<file path="config.mk">
export PLATFORM = ihp-sg13g2
export DESIGN_NAME = cmd_tx_trailer
export DESIGN_NICKNAME = d
export VERILOG_FILES = /design/src/rtl/cmd_tx_trailer.sv
export SDC_FILE = /design/constraint.sdc
export NUM_CORES = 1
export LEC_CHECK = 0
export BUFFER_PORTS_ARGS = -buffer_cell sg13g2_buf_2
export CAP_MARGIN = 40
export CORE_MARGIN = 22
export CORE_UTILIZATION = 45
export CTS_CLUSTER_DIAMETER = 120
export DETAILED_ROUTE_END_ITERATION = 7
export PLACE_DENSITY = 0.68
export SLEW_MARGIN = 20
export SYNTH_ARGS = -nofsm -noshare
export SYNTH_HDL_FRONTEND = slang
export SYNTH_SLANG_ARGS = --single-unit
</file>
<file path="constraint.sdc">
create_clock -name clk -period 1.1 [get_ports clk]
set_input_delay 0 -clock clk [delete_from_list [all_inputs] [get_ports clk]]
set_output_delay 0 -clock clk [all_outputs]
set_load 0.02 [all_outputs]
</file>
<file path="src/rtl/cmd_tx_trailer.sv">
// Response-stream trailer inserter: forwards each frame, then appends a tagged
// word count and an XOR checksum (the checksum word carries tlast).
module cmd_tx_trailer #(
  parameter logic [15:0] TRAILER_TAG = 16'hA55A
) (
  input  logic        clk,
  input  logic        resetN,
  input  logic        trailer_en,
  input  logic [31:0] s_tdata,
  input  logic        s_tvalid,
  input  logic        s_tlast,
  output logic        s_tready,
  output logic [31:0] m_tdata,
  output logic [0:3]  m_tkeep,
  output logic        m_tvalid,
  output logic        m_tlast,
  input  logic        m_tready,
  output logic [15:0] frame_count,
  output logic        cnt_sat
);

  typedef enum logic [1:0] {
    ST_PASS = 2'd0,
    ST_CNT  = 2'd1,
    ST_SUM  = 2'd2
  } state_t;

  state_t      state_q,       state_d;
  logic [15:0] word_cnt_q,    word_cnt_d;
  logic [31:0] csum_q,        csum_d;
  logic        in_frame_q,    in_frame_d;
  logic        en_q,          en_d;
  logic [15:0] frame_count_q, frame_count_d;
  logic        cnt_sat_q,     cnt_sat_d;
  logic [31:0] m_tdata_q,     m_tdata_d;
  logic        m_tvalid_q,    m_tvalid_d;
  logic        m_tlast_q,     m_tlast_d;

  logic        slot_free_s;
  logic        s_tready_s;
  logic        en_eff_s;
  logic        at_max_s;
  logic [15:0] cnt_inc_s;
  logic [31:0] cnt_word_s;

  // Next-state, datapath and upstream-ready decode.
  always_comb begin
    state_d       = state_q;
    word_cnt_d    = word_cnt_q;
    csum_d        = csum_q;
    in_frame_d    = in_frame_q;
    en_d          = en_q;
    frame_count_d = frame_count_q;
    cnt_sat_d     = cnt_sat_q;
    m_tdata_d     = m_tdata_q;
    m_tvalid_d    = m_tvalid_q;
    m_tlast_d     = m_tlast_q;
    s_tready_s    = 1'b0;

    slot_free_s = !m_tvalid_q || m_tready;
    // The first beat of a frame uses the live enable; later beats use the latched copy.
    en_eff_s    = in_frame_q ? en_q : trailer_en;
    at_max_s    = (word_cnt_q == 16'hFFFF);
    cnt_inc_s   = at_max_s ? word_cnt_q : (word_cnt_q + 16'd1);
    cnt_word_s  = {TRAILER_TAG, word_cnt_q};

    case (state_q)
      ST_PASS: begin
        s_tready_s = slot_free_s;
        if (s_tvalid && slot_free_s) begin
          m_tdata_d  = s_tdata;
          m_tvalid_d = 1'b1;
          word_cnt_d = cnt_inc_s;
          csum_d     = csum_q ^ s_tdata;
          if (at_max_s) begin
            cnt_sat_d = 1'b1;
          end else begin
            cnt_sat_d = cnt_sat_q;
          end
          if (!in_frame_q) begin
            en_d       = trailer_en;
            in_frame_d = 1'b1;
          end else begin
            en_d       = en_q;
          end
          if (s_tlast && en_eff_s) begin
            m_tlast_d = 1'b0;
            state_d   = ST_CNT;
          end else if (s_tlast) begin
            m_tlast_d     = 1'b1;
            word_cnt_d    = 16'd0;
            csum_d        = 32'd0;
            in_frame_d    = 1'b0;
            frame_count_d = frame_count_q + 16'd1;
          end else begin
            m_tlast_d = 1'b0;
          end
        end else if (m_tready) begin
          m_tvalid_d = 1'b0;
        end else begin
          m_tvalid_d = m_tvalid_q;
        end
      end
      ST_CNT: begin
        if (slot_free_s) begin
          m_tdata_d  = cnt_word_s;
          m_tvalid_d = 1'b1;
          m_tlast_d  = 1'b0;
          csum_d     = csum_q ^ cnt_word_s;
          state_d    = ST_SUM;
        end else begin
          state_d    = ST_CNT;
        end
      end
      ST_SUM: begin
        if (slot_free_s) begin
          m_tdata_d     = csum_q;
          m_tvalid_d    = 1'b1;
          m_tlast_d     = 1'b1;
          word_cnt_d    = 16'd0;
          csum_d        = 32'd0;
          in_frame_d    = 1'b0;
          frame_count_d = frame_count_q + 16'd1;
          state_d       = ST_PASS;
        end else begin
          state_d       = ST_SUM;
        end
      end
      default: begin
        state_d = ST_PASS;
      end
    endcase
  end

  // State and output registers.
  always_ff @(posedge clk or negedge resetN) begin
    if (!resetN) begin
      state_q       <= ST_PASS;
      word_cnt_q    <= 16'd0;
      csum_q        <= 32'd0;
      in_frame_q    <= 1'b0;
      en_q          <= 1'b0;
      frame_count_q <= 16'd0;
      cnt_sat_q     <= 1'b0;
      m_tdata_q     <= 32'd0;
      m_tvalid_q    <= 1'b0;
      m_tlast_q     <= 1'b0;
    end else begin
      state_q       <= state_d;
      word_cnt_q    <= word_cnt_d;
      csum_q        <= csum_d;
      in_frame_q    <= in_frame_d;
      en_q          <= en_d;
      frame_count_q <= frame_count_d;
      cnt_sat_q     <= cnt_sat_d;
      m_tdata_q     <= m_tdata_d;
      m_tvalid_q    <= m_tvalid_d;
      m_tlast_q     <= m_tlast_d;
    end
  end

  // Ready is forced low while reset is held, since the empty slot would otherwise look free.
  assign s_tready    = resetN && s_tready_s;
  assign m_tdata     = m_tdata_q;
  assign m_tvalid    = m_tvalid_q;
  assign m_tlast     = m_tlast_q;
  assign m_tkeep     = 4'b1111;
  assign frame_count = frame_count_q;
  assign cnt_sat     = cnt_sat_q;

endmodule

</file>
<file path="ihp-sg13g2_excerpts/config.mk">
# From ihp-sg13g2/config.mk (excerpt)
# The design's config.mk overrides what is set with ?=.
export DONT_USE_CELLS += \
sg13g2_lgcp_1 \
sg13g2_sighold \
sg13g2_slgcp_1 \
sg13g2_dfrbp_2
export CORE_MARGIN ?= 17.5
export PLACE_DENSITY ?= 0.65
export MIN_ROUTING_LAYER    ?= Metal2
export MAX_ROUTING_LAYER    ?= Metal5
</file>
<file path="ihp-sg13g2_excerpts/tech.lef">
# From ihp-sg13g2/lef/sg13g2_tech.lef (excerpt)
LAYER Metal1
  TYPE ROUTING ;
  DIRECTION HORIZONTAL ;
  PITCH 0.42 ;
  WIDTH 0.16 ;
END Metal1
LAYER Metal2
  TYPE ROUTING ;
  DIRECTION VERTICAL ;
  PITCH 0.48 ;
  WIDTH 0.20 ;
END Metal2
LAYER Metal3
  TYPE ROUTING ;
  DIRECTION HORIZONTAL ;
  PITCH 0.42 ;
  WIDTH 0.20 ;
END Metal3
LAYER Metal4
  TYPE ROUTING ;
  DIRECTION VERTICAL ;
  PITCH 0.48 ;
  WIDTH 0.20 ;
END Metal4
LAYER Metal5
  TYPE ROUTING ;
  DIRECTION HORIZONTAL ;
  PITCH 0.42 ;
  WIDTH 0.20 ;
END Metal5
# From ihp-sg13g2/lef/sg13g2_stdcell.lef (excerpt)
SITE CoreSite
  CLASS CORE ;
  SIZE 0.48 BY 3.78 ;
END CoreSite
</file>
<file path="ihp-sg13g2_excerpts/setRC.tcl">
# From ihp-sg13g2/setRC.tcl (excerpt)
# Resistance in kohm and capacitance in pF, per um of wire. Final timing uses extracted values instead.
set_layer_rc -layer Metal2 -resistance 2.53519E-03 -capacitance 1.69121E-04
set_layer_rc -layer Metal3 -resistance 1.54329E-03 -capacitance 1.82832E-04
set_layer_rc -layer Metal4 -resistance 6.31424E-04 -capacitance 1.66454E-04
set_layer_rc -layer Metal5 -resistance 6.84051E-04 -capacitance 8.57431E-05
set_wire_rc -signal -resistance 2.07259E-03 -capacitance 1.73072E-04
set_wire_rc -clock -resistance 2.48603E-03 -capacitance 1.44812E-04
</file>
<file path="ihp-sg13g2_excerpts/cells.lib">
/* Parts of the Liberty data used for synthesis and timing (excerpt, values as in the source). It
   holds, for a selection of cell families, the type with the most total area after synthesis of run
   1. Some cells of the worst setup path after synthesis of run 1 are included. Some of that path's
   arcs have their delay table, in full. Further tables are examples, with their first few index
   points only. Other cells, attributes and tables are omitted. */
/* ihp-sg13g2/lib/sg13g2_stdcell_typ_1p20V_25C.lib */
library (sg13g2_stdcell_typ_1p20V_25C) {
  delay_model : table_lookup;
  capacitive_load_unit (1,pf);
  leakage_power_unit : "1pW";
  time_unit : "1ns";
  voltage_unit : "1V";
  nom_temperature : 25;
  nom_voltage : 1.2;
  operating_conditions (sg13g2_stdcell_typ_1p20V_25C) {
    process : 1;
    temperature : 25;
    voltage : 1.2;
  }
  power_lut_template (POWER_7x7ds1) {
    variable_1 : input_transition_time;
    variable_2 : total_output_net_capacitance;
  }
  lu_table_template (TIMING_DELAY_7x7ds1) {
    variable_1 : input_net_transition;
    variable_2 : total_output_net_capacitance;
  }
  power_lut_template (passive_POWER_7x1ds1) {
    variable_1 : input_transition_time;
  }
  cell (sg13g2_a221oi_1) {
    area : 14.5152;
    cell_leakage_power : 157.856;
    pin (Y) {
      direction : "output";
      function : "!((A1*A2)+(B1*B2)+C1)";
    }
    pin (A1) {
      direction : "input";
      capacitance : 0.00296655;
    }
    pin (A2) {
      direction : "input";
      capacitance : 0.00300247;
    }
    pin (B1) {
      direction : "input";
      capacitance : 0.00292453;
    }
    pin (B2) {
      direction : "input";
      capacitance : 0.00302059;
    }
    pin (C1) {
      direction : "input";
      capacitance : 0.0028559;
    }
  }
  cell (sg13g2_buf_4) {
    area : 14.5152;
    pin (X) {
      direction : "output";
      function : "A";
      timing () {
        related_pin : "A";
        timing_sense : positive_unate;
        timing_type : combinational;
        cell_rise (TIMING_DELAY_7x7ds1) {
          index_1 ("0.0186, 0.0966, 0.174, 0.3294, 0.6408, 1.263, 2.5074");
          index_2 ("0.001, 0.0936, 0.156, 0.2592, 0.432, 0.72, 1.2");
          values ( \
            "0.0708627, 0.146472, 0.190494, 0.262318, 0.382614, 0.582578, 0.915767", \
            "0.112562, 0.189354, 0.233147, 0.305124, 0.425221, 0.625319, 0.958699", \
            "0.142069, 0.221334, 0.264958, 0.336668, 0.456993, 0.657009, 0.989728", \
            "0.186016, 0.270647, 0.313167, 0.384914, 0.504516, 0.704125, 1.03711", \
            "0.250398, 0.343617, 0.387176, 0.458528, 0.576566, 0.774763, 1.10751", \
            "0.343592, 0.452729, 0.497676, 0.567669, 0.685707, 0.882699, 1.21466", \
            "0.476174, 0.609273, 0.659483, 0.731131, 0.84833, 1.04444, 1.3752" \
          );
        }
      }
    }
    pin (A) {
      direction : "input";
      capacitance : 0.00370215;
    }
  }
  cell (sg13g2_dfrbpq_1) {
    area : 48.9888;
    cell_leakage_power : 510.516;
    pin (Q) {
      direction : "output";
      function : "IQ";
    }
    pin (CLK) {
      direction : "input";
      capacitance : 0.00276968;
      internal_power () {
        rise_power (passive_POWER_7x1ds1) {
          index_1 ("0.0186, 0.0966");
          values ( \
            "0.0110468, 0.0106605" \
          );
        }
      }
    }
    pin (D) {
      direction : "input";
      capacitance : 0.00141962;
    }
    pin (RESET_B) {
      direction : "input";
      capacitance : 0.00508666;
    }
    ff (IQ,IQN) {
      clear : "RESET_B'";
      clocked_on : "CLK";
      next_state : "D";
    }
  }
  cell (sg13g2_mux2_1) {
    area : 18.144;
    cell_leakage_power : 246.339;
    pin (X) {
      direction : "output";
      function : "(!S*A0)+(S*A1)";
      internal_power () {
        related_pin : "S";
        rise_power (POWER_7x7ds1) {
          index_1 ("0.0186, 0.0966, 0.174");
          index_2 ("0.001, 0.0234");
          values ( \
            "0.00907677, 0.00945737", \
            "0.00898543, 0.00934673", \
            "0.00895423, 0.00924473" \
          );
        }
      }
    }
    pin (A0) {
      direction : "input";
      capacitance : 0.00278055;
    }
    pin (A1) {
      direction : "input";
      capacitance : 0.00288461;
    }
    pin (S) {
      direction : "input";
      capacitance : 0.00505031;
    }
  }
  cell (sg13g2_nand2_1) {
    area : 7.2576;
    cell_leakage_power : 81.2456;
    pin (Y) {
      direction : "output";
      function : "!(A*B)";
    }
    pin (A) {
      direction : "input";
      capacitance : 0.00288593;
    }
    pin (B) {
      direction : "input";
      capacitance : 0.00297812;
    }
  }
  cell (sg13g2_nor2b_1) {
    area : 9.072;
    pin (Y) {
      direction : "output";
      function : "!(A+!B_N)";
      timing () {
        related_pin : "B_N";
        timing_sense : positive_unate;
        timing_type : combinational;
        cell_fall (TIMING_DELAY_7x7ds1) {
          index_1 ("0.0186, 0.0966, 0.174, 0.3294, 0.6408, 1.263, 2.5074");
          index_2 ("0.001, 0.0234, 0.039, 0.0648, 0.108, 0.18, 0.3");
          values ( \
            "0.0589287, 0.112919, 0.147915, 0.205441, 0.3015, 0.46138, 0.72774", \
            "0.0923238, 0.147495, 0.182569, 0.240117, 0.336242, 0.49602, 0.762228", \
            "0.113054, 0.169206, 0.204346, 0.261917, 0.358008, 0.517771, 0.78403", \
            "0.141796, 0.200574, 0.23575, 0.293502, 0.38953, 0.549345, 0.81555", \
            "0.180153, 0.243676, 0.279303, 0.336598, 0.432651, 0.592597, 0.858562", \
            "0.227179, 0.300972, 0.337455, 0.394904, 0.490573, 0.650177, 0.915576", \
            "0.280666, 0.371576, 0.412031, 0.471462, 0.567971, 0.728887, 0.994759" \
          );
        }
      }
    }
    pin (A) {
      direction : "input";
      capacitance : 0.00292348;
    }
    pin (B_N) {
      direction : "input";
      capacitance : 0.00226593;
    }
  }
  cell (sg13g2_o21ai_1) {
    area : 9.072;
    cell_leakage_power : 126.64;
    pin (Y) {
      direction : "output";
      function : "!((A1+A2)*B1)";
    }
    pin (A1) {
      direction : "input";
      capacitance : 0.00337155;
    }
    pin (A2) {
      direction : "input";
      capacitance : 0.0033406;
    }
    pin (B1) {
      direction : "input";
      capacitance : 0.00320963;
    }
  }
}
</file>
Word-level counts from Yosys, hierarchy flattened
Cells that the tools add are included.

word-level totals
  output and inout bits = 56
  input port bits = 38
  flip-flop bits (word level) = 103

operators by class
  reductions and logical operators = 17
  eq/ne operators = 11
  $add $sub $neg = 2
  multiplexer cells = 41
  bitwise operators = 2

operator list
  operator                 count
  $mux W32                 8
  $pmux W32 S3             2
  $mux W16                 9
  $pmux W16 S2             2
  $xor A32 B32 Y32         2
  $add A16 B1 Y16 const B  2
  $eq A16 B16 Y1 const B   1
  $mux W1                  12
  $ne A2 B2 Y1 const B     6
  $reduce_and A3 Y1        3
  $mux W2                  4
  $pmux W2 S3              1
  $reduce_and A5 Y1        1
  $pmux W1 S2              2
  $reduce_and A2 Y1        2
  $reduce_and A4 Y1        1
  $reduce_bool A2 Y1       2
  $logic_and A1 B1 Y1      3
  $ne A3 B3 Y1 const B     1
  $pmux W1 S3              1
  $reduce_bool A3 Y1       1
  $eq A2 B1 Y1 const B     1
  $eq A2 B2 Y1 const B     1
  $logic_not A2 Y1         1
  4 further kinds          4

Longest topological paths before layout
Gate-level depths: netlist of run 1.

  depth after elaboration = 6
  mapped depth = 8
  depth with buffers taken out = 4

Worst setup path after synthesis of run 1
No wires, ideal clock.

  path type = reg2reg
  start = register m_tvalid_q (netlist: m_tvalid)
  end = register frame_count_q[2] (netlist: frame_count[2])
  cell stages (with the launch flop) = 8
  path slack = -16 ps
  buffers on the path = 3
  library setup time = 125 ps
  clock period less this slack = 1,116 ps
  required time = 975 ps
  data arrival time = 991 ps
  cells stage by stage = dfrbpq_1 -> nor2b_1 -> buf_4 -> nor3_1 -> buf_4 -> buf_8 -> nand4_1 -> xnor2_1

on the way
  cells in the longest elaborated chain, start to end = 5
  elaborated cells between the ends (all ways) = 6

ends and longest elaborated chain
  what                           RTL line  source
  start, declared                36        logic m_tvalid_q, m_tvalid_d;
  start signal, assigned         157       m_tvalid_q <= m_tvalid_d;
  $logic_not A1 Y1 *             60        slot_free_s = !m_tvalid_q || m_tready;
  $logic_or A1 B1 Y1 *           60
  $logic_and A1 B1 Y1            70        if (s_tvalid && slot_free_s) begin
  $ne A2 B2 Y1 (no line)         n/a
  $reduce_and A5 Y1 (no line) *  n/a
  end signal, assigned           154       frame_count_q <= frame_count_d;
  end, declared                  33        logic [15:0] frame_count_q, frame_count_d;

Every way passes the cells marked *; elsewhere a longest branch is shown, timed or not.
A chain may end at the register's enable or synchronous reset.

Worst setup path in the final report of run 1
  start = register state_q[0]
  end = register frame_count_q[12] (netlist: frame_count[12])

on the way
  cells in the longest elaborated chain, start to end = 3
  elaborated cells between the ends (all ways) = 9

ends and longest elaborated chain
  what                                                                 RTL line  source
  start, declared                                                      28        state_t state_q, state_d;
  start signal, assigned                                               149       state_q <= state_d;
  $eq A2 B2 Y1 / $logic_not A2 Y1 (equally long branches)              67        case (state_q)
  $ne A2 B2 Y1 (no line) / $reduce_bool A2 Y1 (equally long branches)  n/a
  $reduce_and A5 Y1 (no line)                                          n/a

Several ways; a longest one is shown, not always the timed one.

Use of the excerpt's cells after synthesis of run 1
instances and area
  cell type         count  total area (sq um)
  dfrbpq_1          103    5,045.8
  mux2_1            42     762.0
  o21ai_1           67     607.8
  nand2_1           57     413.7
  a221oi_1          26     377.4
  buf_4             16     232.2
  nor2b_1           10     90.7
  other types (28)  386    3,897.0
  all cells         707    11,426.7

Worst setup path after synthesis of run 1, arc by arc
No wires, ideal clock.

launch
  path type = reg2reg
  clock arrival at the launching flip-flop = 0.0000 ns

arc by arc
  cell type  timing arc  edge in and out  input transition (ns)  fanout  output load (pF)  cell delay (ns)
  dfrbpq_1   CLK->Q      rise->fall       0.0000                 3       0.0250            0.2038
  nor2b_1    B_N->Y      fall->fall       0.0836                 2       0.0061            0.0994
  buf_4      A->X        fall->fall       0.0346                 10      0.0342            0.0932
  nor3_1     B->Y        fall->rise       0.0409                 2       0.0064            0.1267
  buf_4      A->X        rise->rise       0.1209                 10      0.0416            0.1559
  buf_8      A->X        rise->rise       0.0609                 10      0.0291            0.0875
  nand4_1    C->Y        rise->fall       0.0298                 1       0.0051            0.1153
  xnor2_1    B->Y        fall->fall       0.1093                 1       0.0014            0.1092

end of the path
  data arrival time = 0.9908 ns
  required time = 0.9752 ns
  path slack = -0.0156 ns

==> results.toml, run 1 <==
[critical_path]
critPathBufInv = 3
path_cells = "buf_8, nand2b_1, nor4_2, buf_8, buf_16, nand4_1, xnor2_1"
critPathSlowestCell = "dfrbpq_2"
crit_top_cell = "buf_8"
cp-end-kind = "register"
cp-start-kind = "register"
cp-startpoint = "state_q[0]"
reg2reg_depth = 7
worst-r2r-setup-slack_ps = -120
cp.depth = 7
cpLargestDelayFamily = "simple AND/OR/NAND/NOR gates"
rr_startpoint = "state_q[0]"
crit_type = "register to register"
required_ps = 1280
cp_data_arrival_time_ps = 1400
timing.rr.end = "frame_count[12]"
max_stage_delay_ps = 220
crit_end = "frame_count[12]"
path_max_fanout = 6

[finish]
fin_nets = 1017
num-fill-cells = 1166
areaGrowthSynthToFinish_pct = 37.6
n_antenna_cell = 0
post-route-util_pct = 63.9
drive_above_1_share_pct = 27.6

[yosys]
netlist_top_cells_area = "dfrbpq_1 44%, mux2_1 6.7%, o21ai_1 5.3%"
synth-seq-cells = 103
synth_comb_area_leader = "simple AND/OR/NAND/NOR gates"
synth_compound_area_share_pct = 15.3
synth_simple_gate_area_share_pct = 21.1
syn_inst = 707
ys_types = 35
synth_seq_area_share_pct = 44.2
synth_xor_xnor_area_share_pct = 2.16
synth_area_leader_cell = "dfrbpq_1"
yosysTopAreaCellShare_pct = 44.2
synth_common_cells = "103 x dfrbpq_1, 67 x o21ai_1, 57 x nand2_1"
yosys_warnings = 1
postSynthAreaPerCell_um2 = 16.2
yosysMostFrequentCell = "dfrbpq_1"
synth_mux_area_share_pct = 6.67
syn_area_um2 = 11400
ys.flop_type = "dfrbpq_1"

[route]
antenna_left = 0
routed_wirelength_mm = 27.4
via_count = 6292
routedWlPerCell_um = 27.8
drc = 0
drtIter0Drc = 358
firstDrtPassIters = 4
viasPerCell = 6.38

[global_route]
grt_pass1_vias = 6308
grt_pass1_wl_mm = 42.1
grt_max_degree = 17
antenna_found_initial = 0
grt.total_usage_pct = 8.61
grt-ovfl-total = 0

[cts]
cts_max_level = 4
cts.sinks = 103
path_clk_slew_ps = 30
clk-insertion-delay-late_ps = 300
numCtsBuffers = 17
cts_tree = "built"
root_buffer = "buf_8"
cts_buffer_depth = 2

[timing]
relSlewSlack_pct = 91.0
slew_violations = 0
drv_fanout = 1
period_share_pct = 111
setup_tns_ps = -3320
setup_viol = 85
hold_viol_final = 0
fmax_ghz = 0.820
holdWs_ps = 16.1
finalClockSkew_ps = 7.82
worstMarginPinSlew_ps = 226
rsz0062_at_grt = "true"
setup_slack_ps = -119
min_period_ps = 1220

[die]
ioPinCount = 94
placeableCoreArea_um2 = 24600
start_util_pct = 46.4
fp-row-count = 41
num_tap_cells = 0
die_y_um = 203
die-area_um2 = 41400
die_x_um = 203

[outcome]
status = "finished with violations"
violations = "max-fanout violations, negative setup slack"

[placed_design]
dp_hpwl_mm = 19.5
gp_congestion = 0.549
port_buffers = 89

[worst_hold_path]
hold_path.class = "input port to register"

[power]
p_leak_uw = 0.707
p_total_uw = 17400
peakVddDrop_mv = 20.8
power_density_nw_per_um2 = 1110

[run]
cap_violations = 0
power by group:
part,internal (µW),switching (µW),total [µW]
registers,6890,623,7510
clock network,2200,1150,3360
logic,3610,2920,6530
tightest hold or removal path: stages:
cell and delay, ps:
buf_2 60, inv_1 50, nand3b_1 50, nand4_1 100
per-layer routing:
layer	global-route usage [%]	part of all wire (%)	vias to the layer above	wire length [µm]
Metal4	0.117	4.5	2	1230
Metal3	13.1	42	210	11400
Metal1	-	-	3125	-
Metal5	0	0.058	-	16
Metal2	22.3	54	2955	14700
registers in the layout, indices dropped and copies added, names as in the netlist:
name,flops
cnt_sat,1
csum_q,32
en_q,1
frame_count,16
in_frame_q,1
m_tdata,32
m_tlast,1
m_tvalid,1
state_q,2
word_cnt_q,16
layout make-up:
type                            instances  area (µm²)  share of cell area (%)
Inverter                               57         312                    1.98
Timing Repair Buffer                  322        4150                    26.4
Clock buffer                           17         749                    4.76
Clock inverter                          9        49.0                   0.311
Tie cell                                4        29.0                   0.185
Sequential cell                       103        5050                    32.1
Multi-Input combinational cell        474        5380                    34.2
layout by cell type (no fill, tap or decap), types with 4 or more instances in the layout:
| cell | instances |
|---|---|
| a21o_1 | 27 |
| a21oi_1 | 28 |
| a21oi_2 | 6 |
| a221oi_1 | 26 |
| a22oi_1 | 10 |
| and2_1 | 18 |
| and3_1 | 7 |
| and4_1 | 7 |
| buf_1 | 93 |
| buf_16 | 27 |
| buf_2 | 134 |
| buf_4 | 6 |
| buf_8 | 56 |
| dfrbpq_1 | 98 |
| dfrbpq_2 | 5 |
| dlygate4sd3_1 | 23 |
| inv_1 | 65 |
| mux2_1 | 42 |
| nand2_1 | 56 |
| nand2b_1 | 19 |
| nand3_1 | 25 |
| nand3b_1 | 8 |
| nand4_1 | 21 |
| nor2_1 | 17 |
| nor2_2 | 13 |
| nor2b_1 | 8 |
| nor3_2 | 5 |
| nor4_1 | 10 |
| nor4_2 | 11 |
| o21ai_1 | 67 |
| or3_1 | 8 |
| or4_1 | 8 |
| tiehi | 4 |
| xnor2_1 | 16 |
through the flow:
step / setup slack (ps) / area [µm²] / cells
floorplan: 12.4 / 11500 / 710
global placement: -92.9 / 13000 / 890
detailed placement: -181 / 13000 / 890
CTS: -80.8 / 15100 / 973
global route: -182 / 15700 / 986
finish: -119 / 15700 / 986
logic make-up (layout without fill, tap and decap cells):
kind of cell,Yosys count,after routing
simple gates,251,251
flops,103,103
other cells,1,4
compound gates,164,164
xor+xnor,17,17
mux,42,42
buf+inv,129,405
how the worst min path moves through the flow:
stage	startpoint	end	slack, ps	cells after the start
3_5_place_dp	s_tlast	state_q[0]	190	3
6_report	s_tdata[6]	csum_q[6]	20	4
4_1_cts	s_tdata[6]	csum_q[6]	1	4
5_1_grt	s_tdata[6]	csum_q[6]	4	4
3_3_place_gp	s_tlast	state_q[0]	190	3
2_1_floorplan	resetN	s_tready	90	2
timing repair:
action	4_1_cts	5_1_grt
gates resized for setup	98	69
hold buffers	23	0
endpoints found under the hold margin	39	0
setup buffers	35	16
setup endpoints to repair	96	99
cloned	0	0
pin swaps	44	52
Note: power is estimated with default switching activity, not from simulation.
==> run 2: changes to the inputs <==
Settings changed: BUFFER_PORTS_ARGS -buffer_cell sg13g2_buf_2 to default, CTS_CLUSTER_SIZE from default to 6, DONT_BUFFER_PORTS from default to 1, PLACE_DENSITY 0.68 to default.
==> results.toml, run 2 (synthesized netlist as in run 1, its figures left out) <==
[timing]
setup_viol = 74
period_share_pct = 109
slew_violations = 0
min_period_ps = 1200
setup_slack_ps = -95.5
holdWs_ps = -195
rsz0062_at_grt = "true"
relSlewSlack_pct = 92.0
drv_fanout = 1
worstMarginPinSlew_ps = 200
finalClockSkew_ps = 4.58
fmax_ghz = 0.836
hold_viol_final = 103

[power]
power_frac_seq_pct = 46.5
combPwrFrac_pct = 33.6
p_leak_uw = 0.734
swShare_pct = 26.7
power.internal_uw = 12500
p_total_uw = 17100
power_density_nw_per_um2 = 1120
peakVddDrop_mv = 26.7
power_frac_clock_pct = 19.9
p_switching_uw = 4570

[critical_path]
cp-start-kind = "register"
reg2reg_depth = 7
path_max_fanout = 8
critPathSlowestCell = "or3_2"
cp-startpoint = "state_q[0]"
max_stage_delay_ps = 260
cp-end-kind = "register"
rr_startpoint = "state_q[0]"
cp.depth = 7
crit_type = "register to register"
cpLargestDelayFamily = "simple AND/OR/NAND/NOR gates"
crit_top_cell = "buf_16"
crit_end = "csum_q[19]"
timing.rr.end = "csum_q[19]"
required_ps = 1280
worst-r2r-setup-slack_ps = -100
critPathBufInv = 3
path_cells = "buf_2, and2_1, or3_2, buf_16, buf_16, or3_1, a21oi_2"
cp_data_arrival_time_ps = 1380

[cts]
cts_tree = "built"
numCtsBuffers = 17
root_buffer = "buf_8"
hold_buffers = 36
path_clk_slew_ps = 30
clk-insertion-delay-late_ps = 300
cts_buffer_depth = 2
cts.sinks = 103
cts_max_level = 4

[die]
placeableCoreArea_um2 = 24600
die_y_um = 203
ioPinCount = 94
fp-row-count = 41
start_util_pct = 46.4
die-area_um2 = 41400
num_tap_cells = 0
die_x_um = 203

[global_route]
grt_max_degree = 105
grt-ovfl-total = 0
grt.total_usage_pct = 8.09
grt_pass1_vias = 5695
antenna_found_initial = 0
grt_pass1_wl_mm = 39.2

[finish]
final_cells = 879
num-fill-cells = 1182
post-route-util_pct = 62.2
regArea_um2 = 5050
final_cell_area_um2 = 15300
fin_nets = 910
final_cell_mix = "98 x dfrbpq_1, 82 x buf_1, 67 x o21ai_1"
areaGrowthSynthToFinish_pct = 34.0
drive_above_1_share_pct = 20.1
layout.cells.most_common = "dfrbpq_1"
multi_input_area_um2 = 5460
n_antenna_cell = 0

[route]
drc = 0
via_count = 5749
drtIter0Drc = 372
viasPerCell = 6.54
antenna_left = 0
routedWlPerCell_um = 29.5
firstDrtPassIters = 4
routed_wirelength_mm = 25.9

[placed_design]
gp_congestion = 0.540
port_buffers = 0
dp_cells = 783
dp_hpwl_mm = 17.9
placed_area_um2 = 12100

[outcome]
status = "finished with violations"
violations = "negative hold slack, max-fanout violations, negative setup slack"

[run]
cap_violations = 0

[worst_hold_path]
hold_path.class = "input port to async pin"
## run 2: area by class of cell
class	instances	share of cell area, %
multi-input cells	474	35.6
flip-flops and latches	103	33.0
repair buffers	215	23.9
clock buffers	17	4.90
inverters	57	2.04
clock inverters	9	0.320
tie cells	4	0.190
## run 2: routing by layer
metal,track usage (%),vias up,wire length (µm)
Metal1,-,2895,-
Metal2,20.9,2690,14300
Metal3,12.4,162,10900
Metal4,0.0639,2,795
Metal5,0,-,13
## run 2: power by group through the flow
stage               Combinational, µW  Sequential (µW)  Clock [µW]
floorplan                        2700             7750           0
global placement                 3780             7900           0
detailed placement               3900             7960           0
CTS                              4890             7930        3430
global route                     6120             8090        3590
finish                           5750             7940        3390
## run 2: worst min path at each step
stage / to / start / slack, ps
after floorplan: s_tready / resetN / 90
after detailed placement: state_q[0] / s_tlast / 120
after CTS: m_tdata[7] / resetN / -170
after global routing: m_tdata[7] / resetN / -190
final: m_tdata[7] / resetN / -190
after global placement: state_q[0] / s_tlast / 120
## run 2: timing repair
action,in CTS,in global routing
endpoints found under the setup margin,85,99
hold endpoints to repair,165,87
setup buffers,19,22
gates resized for setup,86,100
pin swaps,35,70
## run 2: through the flow
step	setup slack (ps)	TNS, ps
floorplan	12.4	0
global placement	-112	-1490
detailed placement	-138	-3610
CTS	-79.7	-1470
global route	-129	-6210
finish	-95.5	-2960
==> run 3: changes to the inputs <==
Settings changed: MAX_ROUTING_LAYER from default to Metal4.
==> results.toml, run 3 (synthesized netlist as in run 1, its figures left out) <==
[timing]
worstMarginPinSlew_ps = 200
finalClockSkew_ps = 4.67
period_share_pct = 111
fmax_ghz = 0.822
slew_violations = 0
setup_slack_ps = -116
drv_fanout = 1
setup_viol = 70
min_period_ps = 1220
rsz0062_at_grt = "true"
holdWs_ps = -192
relSlewSlack_pct = 92.0
hold_viol_final = 103
setup_tns_ps = -4080

[run]
cap_violations = 0

[placed_design]
dp_hpwl_mm = 17.9
preCtsSetupSlack_ps = -138
gp_congestion = 0.671
port_buffers = 0

[critical_path]
cpLargestDelayFamily = "buffers and inverters"
path_max_fanout = 8
cp.depth = 8
cp_data_arrival_time_ps = 1380
cp-end-kind = "register"
cp-start-kind = "register"
critPathBufInv = 4
crit_type = "register to register"
required_ps = 1260
critPathSlowestCell = "mux2_1"
max_stage_delay_ps = 190
reg2reg_depth = 8
path_cells = "mux2_1, o21ai_1, buf_2, buf_8, buf_16, buf_1, or4_1, nand4_1"

[cts]
hold_buffers = 36
cts.sinks = 103
path_clk_slew_ps = 30
cts_max_level = 4
clk-insertion-delay-late_ps = 300
cts_buffer_depth = 2
root_buffer = "buf_8"
cts_tree = "built"
numCtsBuffers = 17

[route]
routed_wirelength_mm = 25.9
routedWlPerCell_um = 29.4
firstDrtPassIters = 4
drtIter0Drc = 342
antenna_left = 0
via_count = 5764
drc = 0
viasPerCell = 6.56

[die]
num_tap_cells = 0
die-area_um2 = 41400
ioPinCount = 94
fp-row-count = 41
start_util_pct = 46.4
placeableCoreArea_um2 = 24600
die_y_um = 203
die_x_um = 203

[power]
p_leak_uw = 0.738
p_switching_uw = 4570
power_frac_seq_pct = 46.5
combPwrFrac_pct = 33.7
swShare_pct = 26.8
power.internal_uw = 12500
peakVddDrop_mv = 31.2
power_density_nw_per_um2 = 1130
power_frac_clock_pct = 19.9

[finish]
layout.cells.most_common = "dfrbpq_1"
areaGrowthSynthToFinish_pct = 32.7
drive_above_1_share_pct = 20.0
fin_nets = 910
final_cell_mix = "98 x dfrbpq_1, 79 x buf_1, 67 x o21ai_1"
num-fill-cells = 1204
n_antenna_cell = 0

[worst_hold_path]
hold_path.class = "input port to async pin"

[global_route]
grt_pass1_wl_mm = 39.3
grt-ovfl-total = 0
grt.total_usage_pct = 11.2
antenna_found_initial = 0
grt_max_degree = 105
grt_pass1_vias = 5736

[outcome]
violations = "negative hold slack, max-fanout violations, negative setup slack"
status = "finished with violations"
## run 3: metrics by stage
stage	area, µm²	util [%]	hold WS (ps)	std cells	power [µW]
global placement	12100	49.1	121	783	11700
floorplan	11500	-	92.8	710	10400
CTS	14400	58.4	-166	863	16200
detailed placement	12100	49.1	121	783	11900
global route	15200	61.6	-183	879	17800
finish	15200	61.6	-192	879	17100
## run 3: path summary, 6_finish.rpt
path                                  from               to  slack [ps]
min in group clk                s_tdata[0]       m_tdata[0]          10
min reg2reg                frame_count[10]  frame_count[10]         300
max                             in_frame_q        csum_q[2]        -120
min                                 resetN       m_tdata[7]        -190
max in group asynchronous           resetN      m_tdata[22]        1200
max reg2reg                     in_frame_q        csum_q[2]        -120
## run 3: power by group through the flow
stage / logic [µW] / clock network, µW / registers (µW)
2_1_floorplan: 2700 / 0 / 7750
3_3_place_gp: 3780 / 0 / 7900
3_5_place_dp: 3900 / 0 / 7960
4_1_cts: 4890 / 3430 / 7930
5_1_grt: 6120 / 3590 / 8080
6_report: 5750 / 3390 / 7930
## run 3: worst register-to-register path, stage by stage (launching register included)
cell	delay, ps
dfrbpq_1	180
mux2_1	190
o21ai_1	130
buf_2	140
buf_8	80
buf_16	80
buf_1	70
or4_1	90
nand4_1	110
## run 3: per-layer routing
metal	wire length, µm	vias to the layer above	track usage, %
Metal1	-	2899	-
Metal2	13900	2683	20.7
Metal3	10900	182	12.5
Metal5	0	-	-
Metal4	1040	0	0.0639
## run 3: repair_timing
item                                   in CTS  in global routing
endpoints found under the hold margin     165                103
pin swaps                                  35                 62
setup buffers                              19                 20
setup endpoints to repair                  85                 99
resized for setup                          86                 88
## run 3: final cells by class
class	count	area, µm²	area share [%]
multi-input combinational	474	5430	35.8
sequential	103	5050	33.3
timing repair buffer	215	3530	23.3
clock buffer	17	749	4.94
inverter	57	312	2.06
clock inverter	9	49.0	0.323
tie	4	29.0	0.191
